This run uses the IHP SG13G2 PDK with a modified .lib file. The gates' delay, capacitance and power values were changed, so the results differ from those of the original IHP SG13G2. The other PDK files (.lef, .gds, wire RC) are unchanged.

**src/rtl/maze_pkg.sv**
```systemverilog
// Shared definitions for the maze player datapath.
// Holds the default grid geometry, the coordinate and address widths, the
// player FSM state encoding, the direction codes and the key-priority helper.
package maze_pkg;

  localparam int GRID_W = 20;
  localparam int GRID_H = 15;
  localparam int X_W    = 5;
  localparam int Y_W    = 4;
  localparam int ADDR_W = 9;

  typedef enum logic [2:0] {
    INIT  = 3'd0,
    IDLE  = 3'd1,
    READ  = 3'd2,
    CHECK = 3'd3,
    ERASE = 3'd4,
    DRAW  = 3'd5
  } state_t;

  typedef enum logic [2:0] {
    DIR_NONE  = 3'd0,
    DIR_UP    = 3'd1,
    DIR_DOWN  = 3'd2,
    DIR_LEFT  = 3'd3,
    DIR_RIGHT = 3'd4
  } dir_t;

  // Resolve simultaneous key presses: up > down > left > right.
  function automatic dir_t pick_dir(input logic up, input logic down,
                                    input logic left, input logic right);
    dir_t d;
    d = DIR_NONE;
    if (up)         d = DIR_UP;
    else if (down)  d = DIR_DOWN;
    else if (left)  d = DIR_LEFT;
    else if (right) d = DIR_RIGHT;
    return d;
  endfunction

endpackage

```
**src/rtl/move_target_calc.sv**
```systemverilog
// Combinational move target generator.
// Picks one direction from the key inputs, rejects moves that would leave the
// grid, and produces the target cell plus its wall-memory address.
// Ports:
//   cur_x, cur_y     current player position
//   key_*            synchronised direction keys, active high
//   move_ok          1 = a key is pressed and the target lies on the grid
//   tgt_x, tgt_y     target cell (equals current cell when move_ok=0)
//   tgt_addr         tgt_y*GRID_W + tgt_x
module move_target_calc
  import maze_pkg::*;
#(
  parameter int GRID_W = maze_pkg::GRID_W,
  parameter int GRID_H = maze_pkg::GRID_H
) (
  input  logic [X_W-1:0]    cur_x,
  input  logic [Y_W-1:0]    cur_y,
  input  logic              key_up,
  input  logic              key_down,
  input  logic              key_left,
  input  logic              key_right,
  output logic              move_ok,
  output logic [X_W-1:0]    tgt_x,
  output logic [Y_W-1:0]    tgt_y,
  output logic [ADDR_W-1:0] tgt_addr
);

  dir_t dir;

  assign dir = pick_dir(key_up, key_down, key_left, key_right);

  // Bounds are tested on the current cell before the +/-1, so the
  // arithmetic below can never wrap.
  always_comb begin
    move_ok = 1'b0;
    tgt_x   = cur_x;
    tgt_y   = cur_y;
    case (dir)
      DIR_UP: begin
        if (cur_y != '0) begin
          move_ok = 1'b1;
          tgt_y   = cur_y - 1'b1;
        end
      end
      DIR_DOWN: begin
        if (cur_y != Y_W'(GRID_H - 1)) begin
          move_ok = 1'b1;
          tgt_y   = cur_y + 1'b1;
        end
      end
      DIR_LEFT: begin
        if (cur_x != '0) begin
          move_ok = 1'b1;
          tgt_x   = cur_x - 1'b1;
        end
      end
      DIR_RIGHT: begin
        if (cur_x != X_W'(GRID_W - 1)) begin
          move_ok = 1'b1;
          tgt_x   = cur_x + 1'b1;
        end
      end
      default: begin
        move_ok = 1'b0;
      end
    endcase
  end

  assign tgt_addr = ADDR_W'(tgt_y) * ADDR_W'(GRID_W) + ADDR_W'(tgt_x);

endmodule

```
**src/rtl/player_move_fsm.sv**
```systemverilog
// Player movement controller for the maze game.
// On every 8 Hz tick (rate_count == 0) while idle, samples the direction keys,
// looks the target cell up in the wall memory and, if it is open, moves the
// player by asking the plotter to erase the old cell and draw the new one.
// Ports:
//   clock, resetn                 system clock, synchronous active-low reset
//   rate_count                    rate-divider count, tick when zero
//   key_up/down/left/right        synchronised direction keys
//   wall_addr, wall_data          wall-memory read port (MEM_LAT latency)
//   draw_req/x/y/erase, draw_ack  plot request handshake
//   player_x, player_y            current player cell
//   at_goal                       sticky goal-reached flag
//   busy                          high whenever the FSM is not idle
module player_move_fsm
  import maze_pkg::*;
#(
  parameter int GRID_W  = maze_pkg::GRID_W,
  parameter int GRID_H  = maze_pkg::GRID_H,
  parameter int START_X = 0,
  parameter int START_Y = 0,
  parameter int GOAL_X  = 19,
  parameter int GOAL_Y  = 14,
  parameter int MEM_LAT = 2
) (
  input  logic              clock,
  input  logic              resetn,
  input  logic [22:0]       rate_count,
  input  logic              key_up,
  input  logic              key_down,
  input  logic              key_left,
  input  logic              key_right,
  output logic [ADDR_W-1:0] wall_addr,
  input  logic              wall_data,
  output logic              draw_req,
  output logic [X_W-1:0]    draw_x,
  output logic [Y_W-1:0]    draw_y,
  output logic              draw_erase,
  input  logic              draw_ack,
  output logic [X_W-1:0]    player_x,
  output logic [Y_W-1:0]    player_y,
  output logic              at_goal,
  output logic              busy
);

  localparam int CNT_W = (MEM_LAT > 1) ? $clog2(MEM_LAT) : 1;

  state_t             state;
  logic [CNT_W-1:0]   wait_cnt;
  logic [X_W-1:0]     tgt_x;
  logic [Y_W-1:0]     tgt_y;
  logic               tick;
  logic               calc_ok;
  logic [X_W-1:0]     calc_x;
  logic [Y_W-1:0]     calc_y;
  logic [ADDR_W-1:0]  calc_addr;

  assign tick = (rate_count == '0);
  assign busy = (state != IDLE);

  move_target_calc #(
    .GRID_W (GRID_W),
    .GRID_H (GRID_H)
  ) u_calc (
    .cur_x     (player_x),
    .cur_y     (player_y),
    .key_up    (key_up),
    .key_down  (key_down),
    .key_left  (key_left),
    .key_right (key_right),
    .move_ok   (calc_ok),
    .tgt_x     (calc_x),
    .tgt_y     (calc_y),
    .tgt_addr  (calc_addr)
  );

  always_ff @(posedge clock) begin
    if (!resetn) begin
      state      <= INIT;
      player_x   <= X_W'(START_X);
      player_y   <= Y_W'(START_Y);
      draw_req   <= 1'b0;
      draw_erase <= 1'b0;
      draw_x     <= '0;
      draw_y     <= '0;
      wall_addr  <= '0;
      at_goal    <= 1'b0;
    end else begin
      case (state)
        // Reset leaves draw_req low; raise the initial player draw one
        // cycle later so an ack held over from before reset is ignored.
        INIT: begin
          if (!draw_req) begin
            draw_req   <= 1'b1;
            draw_erase <= 1'b0;
            draw_x     <= X_W'(START_X);
            draw_y     <= Y_W'(START_Y);
          end else if (draw_ack) begin
            draw_req <= 1'b0;
            state    <= IDLE;
          end
        end

        IDLE: begin
          if (tick && !at_goal && calc_ok) begin
            tgt_x     <= calc_x;
            tgt_y     <= calc_y;
            wall_addr <= calc_addr;
            wait_cnt  <= CNT_W'(MEM_LAT - 1);
            state     <= READ;
          end
        end

        READ: begin
          if (wait_cnt == '0) state <= CHECK;
          else                wait_cnt <= wait_cnt - 1'b1;
        end

        CHECK: begin
          if (wall_data) begin
            state <= IDLE;
          end else begin
            draw_req   <= 1'b1;
            draw_erase <= 1'b1;
            draw_x     <= player_x;
            draw_y     <= player_y;
            state      <= ERASE;
          end
        end

        // draw_req stays high across the ERASE->DRAW hand-over.
        ERASE: begin
          if (draw_ack) begin
            player_x   <= tgt_x;
            player_y   <= tgt_y;
            draw_x     <= tgt_x;
            draw_y     <= tgt_y;
            draw_erase <= 1'b0;
            state      <= DRAW;
          end
        end

        DRAW: begin
          if (draw_ack) begin
            draw_req <= 1'b0;
            if (tgt_x == X_W'(GOAL_X) && tgt_y == Y_W'(GOAL_Y)) at_goal <= 1'b1;
            state <= IDLE;
          end
        end

        default: begin
          state <= INIT;
        end
      endcase
    end
  end

endmodule

```
**config.mk**
```make
export PLATFORM = ihp-sg13g2
export DESIGN_NAME = player_move_fsm
export DESIGN_NICKNAME = d
export VERILOG_FILES = /design/src/rtl/maze_pkg.sv /design/src/rtl/move_target_calc.sv /design/src/rtl/player_move_fsm.sv
export SDC_FILE = /design/constraint.sdc
export NUM_CORES = 1
export LEC_CHECK = 0
export BUFFER_PORTS_ARGS = -buffer_cell sg13g2_buf_2
export CORE_MARGIN = 22
export CORE_UTILIZATION = 62
export CTS_CLUSTER_SIZE = 6
export DETAILED_ROUTE_END_ITERATION = 10
export LIB_FILES = /design/modified/sg13g2_stdcell_typ_1p20V_25C.lib
export PLACE_DENSITY_LB_ADDON = 0.1
export SLEW_MARGIN = 20
export SYNTH_ARGS = -nofsm -noshare
export SYNTH_HDL_FRONTEND = slang
export SYNTH_HIERARCHICAL = 1
export SYNTH_SLANG_ARGS = --single-unit
```
**constraint.sdc**
```tcl
create_clock -name clock -period 3.6 [get_ports clock]
set_input_delay 0 -clock clock [delete_from_list [all_inputs] [get_ports clock]]
set_output_delay 0 -clock clock [all_outputs]
set_load 0.03 [all_outputs]
```
**ihp-sg13g2_excerpts/config.mk**
```make
# Some lines of ihp-sg13g2/config.mk
# A value set with ?= is a default, which the design's own settings replace.
export DONT_USE_CELLS += \
sg13g2_lgcp_1 \
sg13g2_sighold \
sg13g2_slgcp_1 \
sg13g2_dfrbp_2
export CORE_MARGIN ?= 17.5
export PLACE_DENSITY ?= 0.65
export MIN_ROUTING_LAYER    ?= Metal2
export MAX_ROUTING_LAYER    ?= Metal5
```
**ihp-sg13g2_excerpts/tech.lef**
```lef
# Some lines of ihp-sg13g2/lef/sg13g2_tech.lef
LAYER Metal1
  TYPE ROUTING ;
  DIRECTION HORIZONTAL ;
  PITCH 0.42 ;
  WIDTH 0.16 ;
END Metal1
LAYER Metal2
  TYPE ROUTING ;
  DIRECTION VERTICAL ;
  PITCH 0.48 ;
  WIDTH 0.20 ;
END Metal2
LAYER Metal3
  TYPE ROUTING ;
  DIRECTION HORIZONTAL ;
  PITCH 0.42 ;
  WIDTH 0.20 ;
END Metal3
LAYER Metal4
  TYPE ROUTING ;
  DIRECTION VERTICAL ;
  PITCH 0.48 ;
  WIDTH 0.20 ;
END Metal4
LAYER Metal5
  TYPE ROUTING ;
  DIRECTION HORIZONTAL ;
  PITCH 0.42 ;
  WIDTH 0.20 ;
END Metal5
# Some lines of ihp-sg13g2/lef/sg13g2_stdcell.lef
SITE CoreSite
  CLASS CORE ;
  SIZE 0.48 BY 3.78 ;
END CoreSite
```
**ihp-sg13g2_excerpts/setRC.tcl**
```tcl
# Some lines of ihp-sg13g2/setRC.tcl
# kohm/um and pF/um, for estimates until the routed wires are extracted.
set_layer_rc -layer Metal2 -resistance 2.53519E-03 -capacitance 1.69121E-04
set_layer_rc -layer Metal3 -resistance 1.54329E-03 -capacitance 1.82832E-04
set_layer_rc -layer Metal4 -resistance 6.31424E-04 -capacitance 1.66454E-04
set_layer_rc -layer Metal5 -resistance 6.84051E-04 -capacitance 8.57431E-05
set_wire_rc -signal -resistance 2.07259E-03 -capacitance 1.73072E-04
set_wire_rc -clock -resistance 2.48603E-03 -capacitance 1.44812E-04
```
**ihp-sg13g2_excerpts/modified/cells.lib**
```liberty
/* Modified .lib (not the original IHP SG13G2 values) */
/* An excerpt, not the whole library; the values are the modified ones that the flow read. Cells:
   for some kinds of gate, the type with the most instances after synthesis of the first run. It
   also covers part of the worst setup path after synthesis of the first run. Some of that path's
   arcs have their delay table, with only the index points near the path's slews and loads. Where
   several tables fit an arc's edges, the slowest sets its delay; tables that set no delay on this
   path are left out. The other tables are samples, cut to their first index points. Other cells,
   attributes and tables are omitted. */
/* /design/modified/sg13g2_stdcell_typ_1p20V_25C.lib (modified) */
library (sg13g2_stdcell_typ_1p20V_25C) {
  delay_model : table_lookup;
  capacitive_load_unit (1,pf);
  leakage_power_unit : "1pW";
  time_unit : "1ns";
  voltage_unit : "1V";
  nom_voltage : 1.2;
  power_lut_template (POWER_7x7ds1) {
    variable_1 : input_transition_time;
    variable_2 : total_output_net_capacitance;
  }
  lu_table_template (TIMING_DELAY_7x7ds1) {
    variable_1 : input_net_transition;
    variable_2 : total_output_net_capacitance;
  }
  power_lut_template (passive_POWER_7x1ds1) {
    variable_1 : input_transition_time;
  }
  cell (sg13g2_a21o_1) {
    area : 12.7008;
    pin (X) {
      direction : "output";
      function : "((A1*A2)+B1)";
      timing () {
        related_pin : "A1";
        timing_sense : positive_unate;
        timing_type : combinational;
        when : "!B1";
        cell_rise (TIMING_DELAY_7x7ds1) {
          index_1 ("0.0966, 0.174");
          index_2 ("0.001, 0.0234");
          values ( \
            "0.124808, 0.200581", \
            "0.152012, 0.228986" \
          );
        }
      }
    }
    pin (A1) {
      direction : "input";
      capacitance : 0.00288063;
      rise_capacitance : 0.00287258;
      fall_capacitance : 0.0028887;
    }
    pin (A2) {
      direction : "input";
      capacitance : 0.00297578;
      rise_capacitance : 0.00302247;
      fall_capacitance : 0.00292908;
    }
    pin (B1) {
      direction : "input";
      capacitance : 0.00278953;
      rise_capacitance : 0.00285772;
      fall_capacitance : 0.00272135;
    }
  }
  cell (sg13g2_a21oi_1) {
    area : 9.072;
    cell_leakage_power : 224.375;
    pin (Y) {
      direction : "output";
      function : "!((A1*A2)+B1)";
      internal_power () {
        related_pin : "B1";
        rise_power (POWER_7x7ds1) {
          index_1 ("0.0186, 0.0966, 0.174");
          index_2 ("0.001, 0.0234");
          values ( \
            "0.00295441, 0.00354387", \
            "0.0028761, 0.00321601", \
            "0.00307897, 0.00311517" \
          );
        }
      }
    }
    pin (A1) {
      direction : "input";
      capacitance : 0.00319476;
      rise_capacitance : 0.00316508;
      fall_capacitance : 0.00322444;
    }
    pin (A2) {
      direction : "input";
      capacitance : 0.00323246;
      rise_capacitance : 0.00328157;
      fall_capacitance : 0.00318335;
    }
    pin (B1) {
      direction : "input";
      capacitance : 0.00305099;
      rise_capacitance : 0.00312573;
      fall_capacitance : 0.00297626;
    }
  }
  cell (sg13g2_and2_1) {
    area : 9.072;
    cell_leakage_power : 185.774;
    pin (X) {
      direction : "output";
      function : "(A*B)";
    }
    pin (A) {
      direction : "input";
      capacitance : 0.00287309;
      rise_capacitance : 0.00287514;
      fall_capacitance : 0.00287104;
    }
    pin (B) {
      direction : "input";
      capacitance : 0.00286582;
      rise_capacitance : 0.00292613;
      fall_capacitance : 0.0028055;
    }
  }
  cell (sg13g2_and2_2) {
    area : 10.8864;
    pin (X) {
      direction : "output";
      function : "(A*B)";
      timing () {
        related_pin : "A";
        timing_sense : positive_unate;
        timing_type : combinational;
        cell_rise (TIMING_DELAY_7x7ds1) {
          index_1 ("0.0966, 0.174, 0.3294, 0.6408");
          index_2 ("0.001, 0.0468");
          values ( \
            "0.151606, 0.252301", \
            "0.184918, 0.28805", \
            "0.233535, 0.341581", \
            "0.301069, 0.42033" \
          );
        }
      }
    }
    pin (A) {
      direction : "input";
      capacitance : 0.00286866;
      rise_capacitance : 0.00287318;
      fall_capacitance : 0.00286413;
    }
    pin (B) {
      direction : "input";
      capacitance : 0.00288514;
      rise_capacitance : 0.00295089;
      fall_capacitance : 0.00281938;
    }
  }
  cell (sg13g2_buf_1) {
    area : 7.2576;
    cell_leakage_power : 152.237;
    pin (X) {
      direction : "output";
      function : "A";
    }
    pin (A) {
      direction : "input";
      capacitance : 0.00194652;
      rise_capacitance : 0.00197175;
      fall_capacitance : 0.00192128;
    }
  }
  cell (sg13g2_buf_16) {
    area : 45.36;
    pin (X) {
      direction : "output";
      function : "A";
      timing () {
        related_pin : "A";
        timing_sense : positive_unate;
        timing_type : combinational;
        cell_rise (TIMING_DELAY_7x7ds1) {
          index_1 ("0.3294, 0.6408");
          index_2 ("0.001, 0.3744");
          values ( \
            "0.141249, 0.216173", \
            "0.186144, 0.270483" \
          );
        }
      }
    }
    pin (A) {
      direction : "input";
      capacitance : 0.0146629;
      rise_capacitance : 0.0149088;
      fall_capacitance : 0.014417;
    }
  }
  cell (sg13g2_dfrbpq_1) {
    area : 48.9888;
    cell_leakage_power : 1102.71;
    pin (Q) {
      direction : "output";
      function : "IQ";
      timing () {
        related_pin : "CLK";
        timing_sense : non_unate;
        timing_type : rising_edge;
        cell_rise (TIMING_DELAY_7x7ds1) {
          index_1 ("0.0186, 0.0966");
          index_2 ("0.0234, 0.039, 0.0648");
          values ( \
            "0.378861, 0.452931, 0.575829", \
            "0.44409, 0.518359, 0.640645" \
          );
        }
      }
    }
    pin (CLK) {
      direction : "input";
      capacitance : 0.00304665;
      rise_capacitance : 0.00326629;
      fall_capacitance : 0.0027904;
      internal_power () {
        rise_power (passive_POWER_7x1ds1) {
          index_1 ("0.0186, 0.0966");
          values ( \
            "0.0133666, 0.0128992" \
          );
        }
      }
    }
    pin (D) {
      direction : "input";
      capacitance : 0.00156158;
      rise_capacitance : 0.00155048;
      fall_capacitance : 0.00157269;
    }
    pin (RESET_B) {
      direction : "input";
      capacitance : 0.00559533;
      rise_capacitance : 0.00560625;
      fall_capacitance : 0.00558622;
    }
    ff (IQ,IQN) {
      clear : "RESET_B'";
      clocked_on : "CLK";
      next_state : "D";
    }
  }
  cell (sg13g2_inv_1) {
    area : 5.4432;
    cell_leakage_power : 72.4537;
    pin (Y) {
      direction : "output";
      function : "!(A)";
    }
    pin (A) {
      direction : "input";
      capacitance : 0.00295347;
      rise_capacitance : 0.00300678;
      fall_capacitance : 0.00290018;
    }
  }
  cell (sg13g2_inv_4) {
    area : 10.8864;
    pin (Y) {
      direction : "output";
      function : "!(A)";
      timing () {
        related_pin : "A";
        timing_sense : negative_unate;
        timing_type : combinational;
        cell_fall (TIMING_DELAY_7x7ds1) {
          index_1 ("0.0186, 0.0966");
          index_2 ("0.001, 0.0936");
          values ( \
            "0.020656, 0.0915852", \
            "0.040615, 0.14945" \
          );
        }
      }
    }
    pin (A) {
      direction : "input";
      capacitance : 0.0115577;
      rise_capacitance : 0.011765;
      fall_capacitance : 0.0113504;
    }
  }
  cell (sg13g2_mux2_1) {
    area : 18.144;
    cell_leakage_power : 293.143;
    pin (X) {
      direction : "output";
      function : "(!S*A0)+(S*A1)";
      timing () {
        related_pin : "A1";
        timing_sense : positive_unate;
        timing_type : combinational;
        cell_fall (TIMING_DELAY_7x7ds1) {
          index_1 ("0.0186, 0.0966");
          index_2 ("0.001, 0.0234");
          values ( \
            "0.161009, 0.285135", \
            "0.2136, 0.339365" \
          );
        }
      }
      internal_power () {
        related_pin : "S";
        rise_power (POWER_7x7ds1) {
          index_1 ("0.0186, 0.0966, 0.174");
          index_2 ("0.001, 0.0234");
          values ( \
            "0.0143413, 0.0149426", \
            "0.014197, 0.0147678", \
            "0.0141477, 0.0146067" \
          );
        }
      }
    }
    pin (A0) {
      direction : "input";
      capacitance : 0.00333666;
      rise_capacitance : 0.00338761;
      fall_capacitance : 0.0032857;
    }
    pin (A1) {
      direction : "input";
      capacitance : 0.00346153;
      rise_capacitance : 0.00351228;
      fall_capacitance : 0.00341078;
    }
    pin (S) {
      direction : "input";
      capacitance : 0.00606037;
      rise_capacitance : 0.00611591;
      fall_capacitance : 0.00600484;
    }
  }
  cell (sg13g2_nand2_1) {
    area : 7.2576;
    cell_leakage_power : 94.2449;
    pin (Y) {
      direction : "output";
      function : "!(A*B)";
    }
    pin (A) {
      direction : "input";
      capacitance : 0.00331882;
      rise_capacitance : 0.00336679;
      fall_capacitance : 0.00327085;
    }
    pin (B) {
      direction : "input";
      capacitance : 0.00342484;
      rise_capacitance : 0.00356043;
      fall_capacitance : 0.00328923;
    }
  }
  cell (sg13g2_nand4_1) {
    area : 10.8864;
    pin (Y) {
      direction : "output";
      function : "!(A*B*C*D)";
      timing () {
        related_pin : "D";
        timing_sense : negative_unate;
        timing_type : combinational;
        cell_fall (TIMING_DELAY_7x7ds1) {
          index_1 ("0.0186, 0.0966");
          index_2 ("0.001, 0.0234, 0.039");
          values ( \
            "0.0779789, 0.245237, 0.360433", \
            "0.102266, 0.272586, 0.388121" \
          );
        }
      }
    }
    pin (A) {
      direction : "input";
      capacitance : 0.00330168;
      rise_capacitance : 0.00333784;
      fall_capacitance : 0.00326552;
    }
    pin (B) {
      direction : "input";
      capacitance : 0.00346189;
      rise_capacitance : 0.00357303;
      fall_capacitance : 0.00335074;
    }
    pin (C) {
      direction : "input";
      capacitance : 0.00348343;
      rise_capacitance : 0.00360918;
      fall_capacitance : 0.00335768;
    }
    pin (D) {
      direction : "input";
      capacitance : 0.00344924;
      rise_capacitance : 0.00358946;
      fall_capacitance : 0.00330903;
    }
  }
  cell (sg13g2_nor2_1) {
    area : 7.2576;
    cell_leakage_power : 84.582;
    pin (Y) {
      direction : "output";
      function : "!(A+B)";
      timing () {
        related_pin : "A";
        timing_sense : negative_unate;
        timing_type : combinational;
        cell_rise (TIMING_DELAY_7x7ds1) {
          index_1 ("0.0186, 0.0966, 0.174");
          index_2 ("0.001, 0.0234");
          values ( \
            "0.0436258, 0.179834", \
            "0.068235, 0.212202", \
            "0.0816067, 0.240444" \
          );
        }
      }
    }
    pin (A) {
      direction : "input";
      capacitance : 0.00364882;
      rise_capacitance : 0.00361462;
      fall_capacitance : 0.00368302;
    }
    pin (B) {
      direction : "input";
      capacitance : 0.00350287;
      rise_capacitance : 0.00359132;
      fall_capacitance : 0.00341441;
    }
  }
  cell (sg13g2_o21ai_1) {
    area : 9.072;
    cell_leakage_power : 241.882;
    pin (Y) {
      direction : "output";
      function : "!((A1+A2)*B1)";
      timing () {
        related_pin : "A1";
        timing_sense : negative_unate;
        timing_type : combinational;
        cell_rise (TIMING_DELAY_7x7ds1) {
          index_1 ("0.0186, 0.0966");
          index_2 ("0.001, 0.0234");
          values ( \
            "0.0989254, 0.330968", \
            "0.141115, 0.378927" \
          );
        }
      }
    }
    pin (A1) {
      direction : "input";
      capacitance : 0.0030344;
      rise_capacitance : 0.00311776;
      fall_capacitance : 0.00295103;
    }
    pin (A2) {
      direction : "input";
      capacitance : 0.00300654;
      rise_capacitance : 0.00317479;
      fall_capacitance : 0.00283829;
    }
    pin (B1) {
      direction : "input";
      capacitance : 0.00288867;
      rise_capacitance : 0.00296966;
      fall_capacitance : 0.00280768;
    }
  }
  cell (sg13g2_or2_1) {
    area : 9.072;
    cell_leakage_power : 252.769;
    pin (X) {
      direction : "output";
      function : "(A+B)";
      timing () {
        related_pin : "A";
        timing_sense : positive_unate;
        timing_type : combinational;
        cell_rise (TIMING_DELAY_7x7ds1) {
          index_1 ("0.0186, 0.0966, 0.174");
          index_2 ("0.001, 0.0234, 0.039");
          values ( \
            "0.05073, 0.110107, 0.149197", \
            "0.0841774, 0.144025, 0.183163", \
            "0.105747, 0.166378, 0.205478" \
          );
        }
      }
    }
    pin (A) {
      direction : "input";
      capacitance : 0.0021725;
      rise_capacitance : 0.00216418;
      fall_capacitance : 0.00218081;
    }
    pin (B) {
      direction : "input";
      capacitance : 0.00202147;
      rise_capacitance : 0.00206708;
      fall_capacitance : 0.00197584;
    }
  }
  cell (sg13g2_tiehi) {
    area : 7.2576;
    cell_leakage_power : 83.0345;
    pin (L_HI) {
      direction : "output";
      function : "1";
    }
  }
  cell (sg13g2_xnor2_1) {
    area : 14.5152;
    cell_leakage_power : 200.61;
    pin (Y) {
      direction : "output";
      function : "!(A^B)";
      timing () {
        related_pin : "A";
        timing_sense : non_unate;
        timing_type : combinational;
        cell_rise (TIMING_DELAY_7x7ds1) {
          index_1 ("0.0186, 0.0966, 0.174");
          index_2 ("0.001, 0.0234");
          values ( \
            "0.0620116, 0.212513", \
            "0.0934091, 0.249185", \
            "0.112914, 0.280858" \
          );
        }
      }
    }
    pin (A) {
      direction : "input";
      capacitance : 0.00713967;
      rise_capacitance : 0.00718182;
      fall_capacitance : 0.00709752;
    }
    pin (B) {
      direction : "input";
      capacitance : 0.00646215;
      rise_capacitance : 0.0064892;
      fall_capacitance : 0.0064351;
    }
  }
}
```
Results with the modified .lib:
* Word level (Yosys, flattened, before mapping)
Cells that the tools add are included.
** Word-level totals
- Input port bits :: 31
- Bits in registers :: 43
** Operators by class
- Muxes and demuxes :: 40
- Eq/ne operators :: 21
- $mul :: 1
- Reductions and logical operators :: 19
- Add/sub/neg operators :: 6
** Operators by type and width (count)
- 3-bit 2-to-1 mux :: 10
- 5-bit 2-to-1 mux :: 5
- 23-bit zero test :: 1
- 4-bit 2-to-1 mux :: 5
- 3-bit one-hot mux with 6 select lines :: 1
- 5-bit one-hot mux with 3 select lines :: 1
- 2-bit inequality test (second input constant) :: 7
- 3-bit by 2-bit == test with 1-bit output (second input constant) :: 4
- 4-bit one-hot mux with 3 select lines :: 1
- 3-bit AND reduction :: 4
- 1-bit 2-to-1 mux :: 11
- 5-bit one-hot mux with 2 select lines :: 1
- 9-bit by 5-bit adder with 9-bit output :: 1
- 3-bit == test (second input constant) :: 3
- 4-bit one-hot mux with 2 select lines :: 1
- 4-bit AND reduction :: 2
- 4-bit by 3-bit multiplier with 7-bit output (second input constant) :: 1
- 3-bit by 1-bit == test with 1-bit output (second input constant) :: 2
- 1-bit one-hot mux with 3 select lines :: 2
- 3-bit nonzero test :: 2
- 5-bit by 1-bit adder with 5-bit output (second input constant) :: 1
- 5-bit == test (second input constant) :: 1
- 5-bit inequality test (second input constant) :: 1
- 5-bit nonzero test :: 1
- other kinds (15) :: 18

* Depth between registers and ports, before layout
Gate-level depths: netlist of the first run.
- Depth in word-level cells :: 9
- Mapped depth :: 12
- Mapped depth without buffers :: 10

* Modules after synthesis
Netlist of the first run, hierarchy kept.
** Modules (own cells, without submodules)
- player_move_fsm :: cells each 216, area an instance 3869.8 um^2, times used 1
- move_target_calc :: cells each 173, area an instance 1765.1 um^2, times used 1

* Least setup slack after synthesis of the first run
OpenSTA, ideal clock, no wires.
- Path kind :: register to register
- Start point :: reg player_x[2]
- End point :: reg wall_addr[6]
- Data required time :: 3.379 ns
- Data arrival time :: 2.076 ns
- Path slack :: 1.302 ns
- Cell stages (with the launch flop) :: 12
- Buffers on the path :: 1
- Path through :: dfrbpq_1 -> buf_16 -> and2_1 -> nand4_1 -> a22oi_1 -> and2_2 -> inv_4 -> o21ai_1 -> a21o_1 -> nand4_1 -> and2_1 -> mux2_1
** On the way
- Elaborated cells on any way between the ends :: 13
- Classes of those cells :: add/sub (3); eq/ne (1); mux (6); reduce/logical (3)
** RTL lines
- from (decl) :: line player_move_fsm.sv:39 : output logic [X_W-1:0] player_x,
- from (signal assigned) :: line player_move_fsm.sv:79 : player_x <= X_W'(START_X);
- from (signal assigned) :: line player_move_fsm.sv:133 : player_x <= tgt_x;
- 5-bit by 1-bit adder with 5-bit output (tied with other cells) :: line move_target_calc.sv:60 : tgt_x = cur_x + 1'b1;
- 5-bit 2-to-1 mux (on tied branches) :: line move_target_calc.sv:58, move_target_calc.sv:52
- 5-bit one-hot mux with 2 select lines * :: line move_target_calc.sv:38 : case (dir)
- named net calc_x[4] :: line player_move_fsm.sv:53 : logic [X_W-1:0] calc_x;
- 9-bit by 5-bit adder with 9-bit output * :: line move_target_calc.sv:69 : assign tgt_addr = ADDR_W'(tgt_y) * ADDR_W'(GRID_W) + ADDR_W'(tgt_x);
- named net calc_addr[6] :: line player_move_fsm.sv:55 : logic [ADDR_W-1:0] calc_addr;
- to (signal assigned) :: line player_move_fsm.sv:107 : wall_addr <= calc_addr;
- to (decl) :: line player_move_fsm.sv:32 : output logic [ADDR_W-1:0] wall_addr,
The timed path passes the listed nets; every way through them passes the cells marked *.
A chain may end at the register's enable or synchronous reset.

* Final worst setup path of the first run
- Start point :: reg player_x[0]
- End point :: reg tgt_y[2]
** On the way
- Longest elaborated chain between the ends :: 5
- Elaborated cells on any way between the ends :: 7
- Classes of those cells :: eq/ne (1); mux (3); reduce/logical (3)
** RTL lines
- 5-bit inequality test / 5-bit nonzero test (equally long branches) :: line move_target_calc.sv:58, move_target_calc.sv:52
- 1-bit 2-to-1 mux (on tied branches) :: line move_target_calc.sv:58, move_target_calc.sv:52
- 1-bit one-hot mux with 4 select lines * :: line move_target_calc.sv:38
- named net calc_ok :: line player_move_fsm.sv:52 : logic calc_ok;
- 1-bit logical AND * :: line player_move_fsm.sv:104 : if (tick && !at_goal && calc_ok) begin
- 3-bit AND reduction (no line) *
- to (signal assigned) :: line player_move_fsm.sv:106 : tgt_y <= calc_y;
- to (decl) :: line player_move_fsm.sv:50 : logic [Y_W-1:0] tgt_y;
Marked as above.

* Use of the excerpt's cells after synthesis of the first run
** Instances and area
- dfrbpq_1 :: count 43, area of all instances 2106.5 um^2
- a21oi_1 :: count 37, area of all instances 335.7 um^2
- nand2_1 :: count 33, area of all instances 239.5 um^2
- and2_1 :: count 26, area of all instances 235.9 um^2
- o21ai_1 :: count 23, area of all instances 208.7 um^2
- mux2_1 :: count 19, area of all instances 344.7 um^2
- buf_1 :: count 19, area of all instances 137.9 um^2
- inv_1 :: count 17, area of all instances 92.5 um^2
- nor2_1 :: count 14, area of all instances 101.6 um^2
- nand4_1 :: count 13, area of all instances 141.5 um^2
- a21o_1 :: count 12, area of all instances 152.4 um^2
- or2_1 :: count 6, area of all instances 54.4 um^2
- xnor2_1 :: count 5, area of all instances 72.6 um^2
- buf_16 :: count 1, area of all instances 45.4 um^2
- and2_2 :: count 1, area of all instances 10.9 um^2
- inv_4 :: count 1, area of all instances 10.9 um^2
- tiehi :: count 1, area of all instances 7.3 um^2
- types not in the excerpt (19) :: count 118, area of all instances 1336.6 um^2
- all cells :: count 389, area of all instances 5634.9 um^2

* Slew, load and delay along the worst setup path after synthesis of the first run
OpenSTA, ideal clock, no wires.
** Launch
- Path kind :: register to register
- Clock arrival at the launching flip-flop :: 0.0000 ns
** Arc by arc
- dfrbpq_1 :: pins CLK -> Q, edge in and out rise -> rise, slew at the input 0.0000 ns, load 0.0515 pF, cell delay 0.4971 ns
- buf_16 :: pins A -> X, edge in and out rise -> rise, slew at the input 0.3691 ns, load 0.0245 pF, cell delay 0.1518 ns
- and2_1 :: pins B -> X, edge in and out rise -> rise, slew at the input 0.0336 ns, load 0.0036 pF, cell delay 0.1085 ns
- nand4_1 :: pins D -> Y, edge in and out rise -> fall, slew at the input 0.0376 ns, load 0.0118 pF, cell delay 0.1648 ns
- a22oi_1 :: pins B1 -> Y, edge in and out fall -> rise, slew at the input 0.1597 ns, load 0.0159 pF, cell delay 0.2178 ns
- and2_2 :: pins A -> X, edge in and out rise -> rise, slew at the input 0.1968 ns, load 0.0242 pF, cell delay 0.2448 ns
- inv_4 :: pins A -> Y, edge in and out rise -> fall, slew at the input 0.0910 ns, load 0.0179 pF, cell delay 0.0586 ns
- o21ai_1 :: pins A1 -> Y, edge in and out fall -> rise, slew at the input 0.0405 ns, load 0.0029 pF, cell delay 0.1303 ns
- a21o_1 :: pins A1 -> X, edge in and out rise -> rise, slew at the input 0.1338 ns, load 0.0033 pF, cell delay 0.1459 ns
- nand4_1 :: pins A -> Y, edge in and out rise -> fall, slew at the input 0.0347 ns, load 0.0029 pF, cell delay 0.0730 ns
- and2_1 :: pins A -> X, edge in and out fall -> fall, slew at the input 0.0758 ns, load 0.0034 pF, cell delay 0.1115 ns
- mux2_1 :: pins A1 -> X, edge in and out fall -> fall, slew at the input 0.0308 ns, load 0.0016 pF, cell delay 0.1724 ns
** End of the path
- Data arrival time :: 2.0764 ns
- Data required time :: 3.3788 ns
- Path slack :: 1.3024 ns

Results with the modified .lib:
==> qor.log, run 1 <==
qor: layout.layout.nets 535
qor: timing.finalCritPeriodShare 74.5%
qor: clock_tree.htree_levels 3
qor: pwr.cellLeakagePower 276 nW
qor: timing.setup_viol 0
qor: placement.dpl.hpwl 9490 µm
qor: layout.n_antenna_cell 0
qor: hold_path.min-delay-path-class input pin to register
qor: floorplanning.floorplan.die.height 139 µm
qor: clock_tree.cts_inserted_buffers 9
qor: placement.placedInstanceArea 6380 µm²
qor: setup_path.cp.buffers_inverters 2
qor: global_routing.grt_max_degree 9
qor: synth.synth.largest_area_cell sg13g2_dfrbpq_1
qor: setup_path.cp-start-kind register
qor: timing.hold_slack 0.0515 ns
qor: pwr.vdd.ir_drop.worst 1940 µV
qor: layout.drive_gt1_share 16.6%
qor: placement.gpl.final_weighted_congestion 0.492
qor: drt.routed.top_layer Metal4
qor: floorplanning.core_area 8980 µm²
qor: status.result_of_the_run finished clean
qor: drt.drc 0
qor: timing.finalSetupTns 0 ns
qor: clock_tree.clk_path_buf_depth 2
qor: drt.wl_cell 23.1 µm
qor: drt.drt_first_iter_violations 332
qor: synth.synth.lib_cells_used.distinct 36
qor: synth.synth.cell_area 5640 µm²
qor: layout.finalInstanceArea 6590 µm²
qor: setup_path.cp.required 3.58 ns
qor: timing.finalWorstPathRequiredPeriod 2.68 ns
qor: setup_path.worstSetupEndpoint tgt_y[2]$_DFFE_PP_
qor: timing.max_slew_margin 79.6%
qor: clock_tree.postCtsSetupRepairBufs 0
qor: layout.layout-area-overhead-vs-synth 16.9%
qor: drt.finalWirelength 11700 µm
qor: drt.metal3_wirelength 4520 µm
qor: setup_path.critical_path_arrival 2.67 ns
qor: timing.finClkSkew 0.00681 ns
qor: synth.netlist_instances 389
qor: setup_path.critPathMaxFanout 8
qor: global_routing.grt.total_usage 8.26%
qor: setup_path.reg2reg_to tgt_y[2]$_DFFE_PP_
qor: drt.avgViaCountPerCell 6.12
qor: setup_path.worst_r2r_path_depth 9
qor: floorplanning.tapCellCount 0
qor: layout.n_fill_cell 426
qor: setup_path.timing.critical_path.cells buf_1 > or2_1 > nor4_1 > mux2_1 > a22oi_1 > nand4_1 > nor4_2 > buf_1 > mux2_1
qor: clock_tree.worst_setup_hold_path_clk_slew 0.05 ns
qor: synth.cells_taking_the_most_area_after_synthesis sg13g2_dfrbpq_1, sg13g2_mux2_1, sg13g2_a21oi_1
qor: synth.yosys_register_bits 43
qor: floorplanning.die-area 19400 µm²
qor: timing.timing.final.max_slew_violations 0
qor: global_routing.antenna_found_initial 0
qor: global_routing.via_count_of_the_first_global_routing_pass 2955
qor: setup_path.cp_slowest_cell sg13g2_dfrbpq_1
qor: clock_tree.tritoncts_clock_tree built
qor: placement.port_buffers 61
qor: pwr.power.density 182 nW/µm²
qor: synth.yosysTopAreaCellShare 37.4%
qor: setup_path.crit_path_end_kind register
qor: floorplanning.die_x 139 µm
qor: timing.timing.final.hold_violations 0
qor: timing.tightest_pin_transition 0.512 ns
qor: flow_run.timing.max_cap.violations 0
qor: floorplanning.row_count 25
qor: synth.synth_area_per_cell 14.5 µm²
qor: clock_tree.cts_resized 0
qor: drt.route.metal4.wl 624 µm
qor: clock_tree.clock_sink_count 43
qor: timing.unrepaired_setup_endpoints_after_global_routing false
qor: floorplanning.boundaryPins 62
qor: drt.wl_metal2 6550 µm
qor: floorplanning.floorplan.initialDensity 62.7%
qor: global_routing.gr_ovfl_total 0
qor: clock_tree.clk_latency 0.20 ns
qor: clock_tree.cts-root-buf sg13g2_buf_4
qor: synth.synth_warnings 4
qor: pwr.totalPowerFinal 0.00120 W
qor: setup_path.critPathKind register to register
qor: global_routing.grt_pass1_wl 18300 µm
qor: drt.ant_nets 0
qor: timing.max_fanout_violation_count 0
qor: setup_path.worst_setup_path_startpoint player_x[0]$_SDFFE_PN0P_
qor: setup_path.timing.rr.start player_x[0]$_SDFFE_PN0P_
qor: drt.detailroute.via_count 3102
qor: timing.fmax 373 MHz
qor: synth.seq_area_frac_synth 37.4%
qor: clock_tree.cts-hold-fix-buffers 0
qor: setup_path.worstSetupPathDepth 9
qor: setup_path.regToRegSetupSlack 0.92 ns
qor: drt.detailedRoute.firstPassIterationCount 4
qor: setup_path.slowest_delay 0.37 ns
qor: setup_path.critPathTopFamily simple AND/OR/NAND/NOR gates
metal layers:
| layer | GRT usage [%] | vias to the layer above |
|---|---|---|
| Metal1 | - | 1595 |
| Metal2 | 23.1 | 1396 |
| Metal3 | 11.4 | 111 |
| Metal4 | 0.0726 | 0 |
| Metal5 | 0 | - |
registers in the layout, summed over array words and instances, names as in the netlist:
signal	cells
draw_y	4
player_y	4
draw_req	1
wait_cnt	1
state	3
tgt_y	4
draw_x	5
at_goal	1
tgt_x	5
player_x	5
draw_erase	1
wall_addr	9
per-stage QoR:
stage               utilization (%)  worst slack (ns)  cells
floorplan                         -              1.30    431
global placement               71.1              1.13    493
detailed placement             71.1             0.980    493
CTS                            73.3             0.953    507
global route                   73.3             0.800    507
finish                         73.3             0.918    507
worst min path at each step:
stage / startpoint / to / slack, ns / cells past startpoint
floorplan: resetn / state[1]$_SDFFE_PN0P_ / 0.25 / 3
global placement: resetn / state[2]$_SDFFE_PN0P_ / 0.27 / 3
detailed placement: resetn / state[2]$_SDFFE_PN0P_ / 0.27 / 3
CTS: resetn / state[2]$_SDFFE_PN0P_ / 0.05 / 3
global route: resetn / state[2]$_SDFFE_PN0P_ / 0.06 / 3
finish: resetn / state[2]$_SDFFE_PN0P_ / 0.05 / 3
synthesized netlist by cell type (all sizes together):
cell type and count:
dfrbpq 43, a21oi 37, nand2 33, buf 31, and2 27, o21ai 23, nand3 22, mux2 20
inv 18, a22oi 16, nor2 16, nand4 13, a21o 12, nand2b 12, nor2b 12, nor4 11
or2 7, a221oi 6, nand3b 6, nor3 5, or3 5, xnor2 5, and3 4, or4 2
xor2 2, tiehi 1
power breakdown:
group	internal, W	switching, W
clock network	0.000208	0.000115
registers	0.000786	0.00000298
logic	0.0000379	0.0000500
placed cells by master (no fill, tap or decap), types with 6 or more instances in the layout:
| cell | Yosys | routed |
|---|---|---|
| sg13g2_buf_4 | 3 | 14 |
| sg13g2_nand2b_1 | 12 | 12 |
| sg13g2_nor4_1 | 8 | 8 |
| sg13g2_buf_2 | 5 | 61 |
| sg13g2_a21oi_1 | 37 | 37 |
| sg13g2_buf_1 | 19 | 32 |
| sg13g2_a221oi_1 | 6 | 6 |
| sg13g2_tiehi | 1 | 43 |
| sg13g2_a21o_1 | 12 | 12 |
| sg13g2_inv_1 | 17 | 17 |
| sg13g2_nand3b_1 | 6 | 6 |
| sg13g2_mux2_1 | 19 | 19 |
| sg13g2_nand3_1 | 22 | 22 |
| sg13g2_or2_1 | 6 | 6 |
| sg13g2_nor2_1 | 14 | 14 |
| sg13g2_and2_1 | 26 | 26 |
| sg13g2_nand2_1 | 33 | 33 |
| sg13g2_a22oi_1 | 16 | 16 |
| sg13g2_o21ai_1 | 23 | 23 |
| sg13g2_nor2b_1 | 12 | 12 |
| sg13g2_dfrbpq_1 | 43 | 43 |
| sg13g2_nand4_1 | 13 | 13 |
area by class of cell:
class	instances	area [µm²]	share of cell area, %
multi-input combinational	296	3080	46.7
sequential	43	2110	32.0
timing repair buffer	93	786	11.9
tie	43	312	4.74
clock buffer	14	203	3.09
inverter	18	103	1.57
worst register-to-register path, stage delays in order (launching register included):
cell             delay [ns]
sg13g2_dfrbpq_1        0.37
sg13g2_buf_1           0.19
sg13g2_or2_1           0.15
sg13g2_nor4_1          0.09
sg13g2_mux2_1          0.24
sg13g2_a22oi_1         0.19
sg13g2_nand4_1         0.31
sg13g2_nor4_2          0.36
sg13g2_buf_1           0.24
sg13g2_mux2_1          0.34
cells by family after synthesis:
logic type,after synthesis,share of synthesized area [%]
AOI/OAI and AO/OA,94,17.0
xor gates and xnor gates,7,1.80
buffers and inverters,49,7.92
DFF,43,37.4
muxes,20,6.47
other,1,0.129
and+or+nand+nor,175,29.3
(Power assumes the default switching activity.)
==> run 2, diff against run 1 <==
--- a/config.mk
+++ b/config.mk
@@ -7,7 +7,7 @@
 export LEC_CHECK = 0
 export BUFFER_PORTS_ARGS = -buffer_cell sg13g2_buf_2
 export CORE_MARGIN = 22
-export CORE_UTILIZATION = 62
+export CORE_UTILIZATION = 52
 export CTS_CLUSTER_SIZE = 6
 export DETAILED_ROUTE_END_ITERATION = 10
 export LIB_FILES = /design/modified/sg13g2_stdcell_typ_1p20V_25C.lib
==> constraint.sdc (replaced) <==
create_clock -name clock -period 2.3 [get_ports clock]
set_input_delay 0 -clock clock [delete_from_list [all_inputs] [get_ports clock]]
set_output_delay 0 -clock clock [all_outputs]
set_load 0.03 [all_outputs]
Results with the modified .lib:
==> run 2 against run 1 <==
  * Maximum frequency rose by 24%
  * Sequential share of layout area fell by 0.97 points
  * Non-clock buffer count rose by 28
  * Die area rose by 13%
  * Setup slack got worse by 0.79 ns
  * Register-to-register slack got worse by 0.79 ns
  * Design area rose by 3.5%
  * Critical path depth rose by 1
  * Largest power group unchanged
  * Cell count rose by 5.5%
  * Combinational power rose by 58%
  * Critical path type unchanged
  * Worst hold slack got worse by 0.022 ns
==> qor.log, run 2 (synthesized netlist as in run 1, its figures left out) <==
qor: status.result_of_the_run finished clean [unchanged]
qor: setup_path.cp-start-kind register [unchanged]
qor: global_routing.grt_pass1_wl 19300 µm [was 18300 µm]
qor: drt.finalWirelength 12200 µm [was 11700 µm]
qor: placement.cell_total_after_placement 512 [was 493]
qor: layout.final_cell_mix sg13g2_buf_2, sg13g2_buf_1, sg13g2_tiehi [was sg13g2_buf_2, sg13g2_dfrbpq_1, sg13g2_tiehi]
qor: drt.detailedRoute.firstPassIterationCount 4 [unchanged]
qor: timing.max_fanout_violation_count 0 [unchanged]
qor: layout.multi_input_comb_area 3080 µm² [about the same]
qor: floorplanning.die-area 21900 µm² [was 19400 µm²]
qor: setup_path.slowest_delay 0.42 ns [was 0.37 ns]
qor: setup_path.worst_r2r_path_depth 10 [was 9]
qor: pwr.vdd.ir_drop.worst 3380 µV [was 1940 µV]
qor: pwr.net-switching-power 0.000265 W [was 0.000168 W]
qor: pwr.p_int 0.00162 W [was 0.00103 W]
qor: setup_path.crit_path_end_kind register [unchanged]
qor: drt.route.metal4.wl 359 µm [was 624 µm]
qor: pwr.switching_share 14.1% [was 14.0%]
qor: layout.layout-area-overhead-vs-synth 21.0% [was 16.9%]
qor: clock_tree.clk_path_buf_depth 2 [unchanged]
qor: clock_tree.htree_levels 3 [unchanged]
qor: setup_path.worstSetupPathDepth 10 [was 9]
qor: drt.detailroute.via_count 3115 [was 3102]
qor: floorplanning.die_x 148 µm [was 139 µm]
qor: layout.layout.nets 563 [was 535]
qor: setup_path.cp.required 2.29 ns [was 3.58 ns]
qor: clock_tree.tritoncts_clock_tree built [unchanged]
qor: placement.gpl.final_weighted_congestion 0.471 [was 0.492]
qor: floorplanning.floorplan.die.height 148 µm [was 139 µm]
qor: setup_path.cp_slowest_cell sg13g2_dfrbpq_1 [unchanged]
qor: setup_path.critPathMaxFanout 7 [was 8]
qor: placement.dpl.hpwl 9820 µm [was 9490 µm]
qor: clock_tree.cts-root-buf sg13g2_buf_4 [unchanged]
qor: drt.wl_cell 22.8 µm [was 23.1 µm]
qor: layout.instances_no_fill 535 [was 507]
qor: timing.finalWorstPathRequiredPeriod 2.17 ns [was 2.68 ns]
qor: setup_path.timing.rr.start player_x[3]$_SDFFE_PN0P_ [was player_x[0]$_SDFFE_PN0P_]
qor: setup_path.reg2reg_to tgt_x[1]$_DFFE_PP_ [was tgt_y[2]$_DFFE_PP_]
qor: timing.timing.final.max_slew_violations 0 [unchanged]
qor: timing.finalCritPeriodShare 94.4% [was 74.5%]
qor: clock_tree.cts-hold-fix-buffers 0 [unchanged]
qor: setup_path.worst_setup_path_startpoint player_x[3]$_SDFFE_PN0P_ [was player_x[0]$_SDFFE_PN0P_]
qor: pwr.relative_contribution_of_combinational_cells_to_total_power 7.4% [was 7.3%]
qor: drt.metal3_wirelength 5020 µm [was 4520 µm]
qor: drt.wl_metal2 6810 µm [was 6550 µm]
qor: setup_path.worstSetupEndpoint tgt_x[1]$_DFFE_PP_ [was tgt_y[2]$_DFFE_PP_]
qor: timing.timing.final.hold_violations 0 [unchanged]
qor: timing.setup_viol 0 [unchanged]
qor: drt.drc 0 [unchanged]
qor: clock_tree.clock_sink_count 43 [unchanged]
qor: timing.fmax 461 MHz [was 373 MHz]
qor: timing.unrepaired_setup_endpoints_after_global_routing false [unchanged]
qor: clock_tree.clk_latency 0.21 ns [was 0.20 ns]
qor: flow_run.timing.max_cap.violations 0 [unchanged]
qor: hold_path.min-delay-path-class input pin to register [unchanged]
qor: drt.avgViaCountPerCell 5.82 [was 6.12]
qor: hold_path.whs_path_depth 3 [unchanged]
qor: pwr.power_frac_clock 27.0% [about the same]
qor: layout.sequential_cell_area 2110 µm² [about the same]
qor: layout.largest_register_ff_count 9 [unchanged]
qor: floorplanning.boundaryPins 62 [unchanged]
qor: floorplanning.tapCellCount 0 [unchanged]
qor: floorplanning.floorplan.initialDensity 53.3% [was 62.7%]
qor: drt.drt_first_iter_violations 195 [was 332]
qor: clock_tree.cts_inserted_buffers 9 [unchanged]
qor: layout.drive_gt1_share 18.5% [was 16.6%]
qor: layout.largest_register wall_addr [unchanged]
qor: pwr.power.density 276 nW/µm² [was 182 nW/µm²]
qor: floorplanning.row_count 27 [was 25]
qor: global_routing.antenna_found_initial 0 [unchanged]
qor: placement.port_buffers 61 [unchanged]
qor: pwr.totalPowerFinal 0.00188 W [was 0.00120 W]
qor: clock_tree.worst_setup_hold_path_clk_slew 0.05 ns [about the same]
qor: layout.layout_commonest_cell sg13g2_buf_2 [unchanged]
qor: floorplanning.core_area 10600 µm² [was 8980 µm²]
qor: drt.ant_nets 0 [unchanged]
qor: global_routing.via_count_of_the_first_global_routing_pass 3135 [was 2955]
qor: pwr.cellLeakagePower 391 nW [was 276 nW]
qor: timing.max_slew_margin 87.9% [was 79.6%]
qor: setup_path.regToRegSetupSlack 0.13 ns [was 0.92 ns]
qor: global_routing.grt_max_degree 9 [unchanged]
qor: setup_path.timing.critical_path.cells nor4_1 > nand2b_1 > mux2_1 > a22oi_1 > nand4_1 > buf_1 > nor4_2 > buf_2 > buf_1 > mux2_1 [was buf_1 > or2_1 > nor4_1 > mux2_1 > a22oi_1 > nand4_1 > nor4_2 > buf_1 > mux2_1]
qor: layout.n_fill_cell 582 [was 426]
qor: global_routing.gr_ovfl_total 0 [unchanged]
qor: timing.finalSetupTns 0 ns [unchanged]
qor: timing.tightest_pin_transition 0.304 ns [was 0.512 ns]
qor: setup_path.critPathKind register to register [unchanged]
qor: timing.finClkSkew 0.00641 ns [was 0.00681 ns]
qor: setup_path.critPathTopFamily multiplexers [was simple AND/OR/NAND/NOR gates]
qor: layout.n_antenna_cell 0 [unchanged]
qor: pwr.power_frac_seq 65.6% [was 65.7%]
qor: global_routing.grt.total_usage 7.61% [was 8.26%]
qor: setup_path.cp.buffers_inverters 3 [was 2]
qor: setup_path.critical_path_arrival 2.17 ns [was 2.67 ns]
==> run 2: how the worst min path moves through the flow <==
stage | start | slack (ns) | end
3_3_place_gp | resetn | 0.25 | state[2]$_SDFFE_PN0P_
3_5_place_dp | resetn | 0.24 | state[2]$_SDFFE_PN0P_
2_1_floorplan | resetn | 0.25 | state[1]$_SDFFE_PN0P_
6_report | resetn | 0.03 | state[2]$_SDFFE_PN0P_
5_1_grt | resetn | 0.01 | state[2]$_SDFFE_PN0P_
4_1_cts | resetn | 0.02 | state[2]$_SDFFE_PN0P_
==> run 2: cell type report <==
type                            count  share of cell area, %
Clock buffer                       14                   2.98
Sequential cell                    43                   31.0
Tie cell                           43                   4.58
Timing Repair Buffer              121                   14.8
Multi-Input combinational cell    296                   45.1
Inverter                           18                   1.52
==> run 2: layer usage <==
layer | global-route usage, % | share of wire [%]
Metal5 | 0 | 0
Metal4 | 0 | 2.9
Metal3 | 11.4 | 41
Metal2 | 20.1 | 56
==> run 2: what timing repair did <==
action | CTS | global route
setup buffers | 0 | 9
endpoints found under the hold margin | 0 | 0
gates resized for setup | 0 | 7
pin swaps | 1 | 6
setup endpoints to repair | 1 | 4
==> run 2: power groups by stage <==
stage	sequential, W	clock [W]	combinational [W]
2_1_floorplan	0.00125	0	0.0000872
3_3_place_gp	0.00125	0	0.000135
3_5_place_dp	0.00125	0	0.000137
4_1_cts	0.00123	0.000517	0.000138
5_1_grt	0.00123	0.000543	0.000153
6_report	0.00123	0.000508	0.000139
==> run 2: stage by stage <==
step | utilization, % | cell area [µm²] | hold slack [ns] | setup WS [ns]
4_1_cts | 63.6 | 6730 | 0.0156 | 0.00217
5_1_grt | 64.4 | 6820 | 0.0143 | 0.00125
3_5_place_dp | 61.7 | 6530 | 0.245 | 0.0281
3_3_place_gp | 61.7 | 6530 | 0.253 | 0.0946
6_report | 64.4 | 6820 | 0.0296 | 0.129
2_1_floorplan | - | 5940 | 0.250 | 0.00241
==> run 2: worst reg2reg max path: cells and delay by family (launching register included) <==
| kind | cells | stage delay (ns) |
|---|---|---|
| flip-flops | 1 | 0.42 |
| buffers and inverters | 3 | 0.41 |
| multiplexers | 2 | 0.49 |
| AND/OR/NAND/NOR | 4 | 0.48 |
| AO/OA/AOI/OAI | 1 | 0.16 |
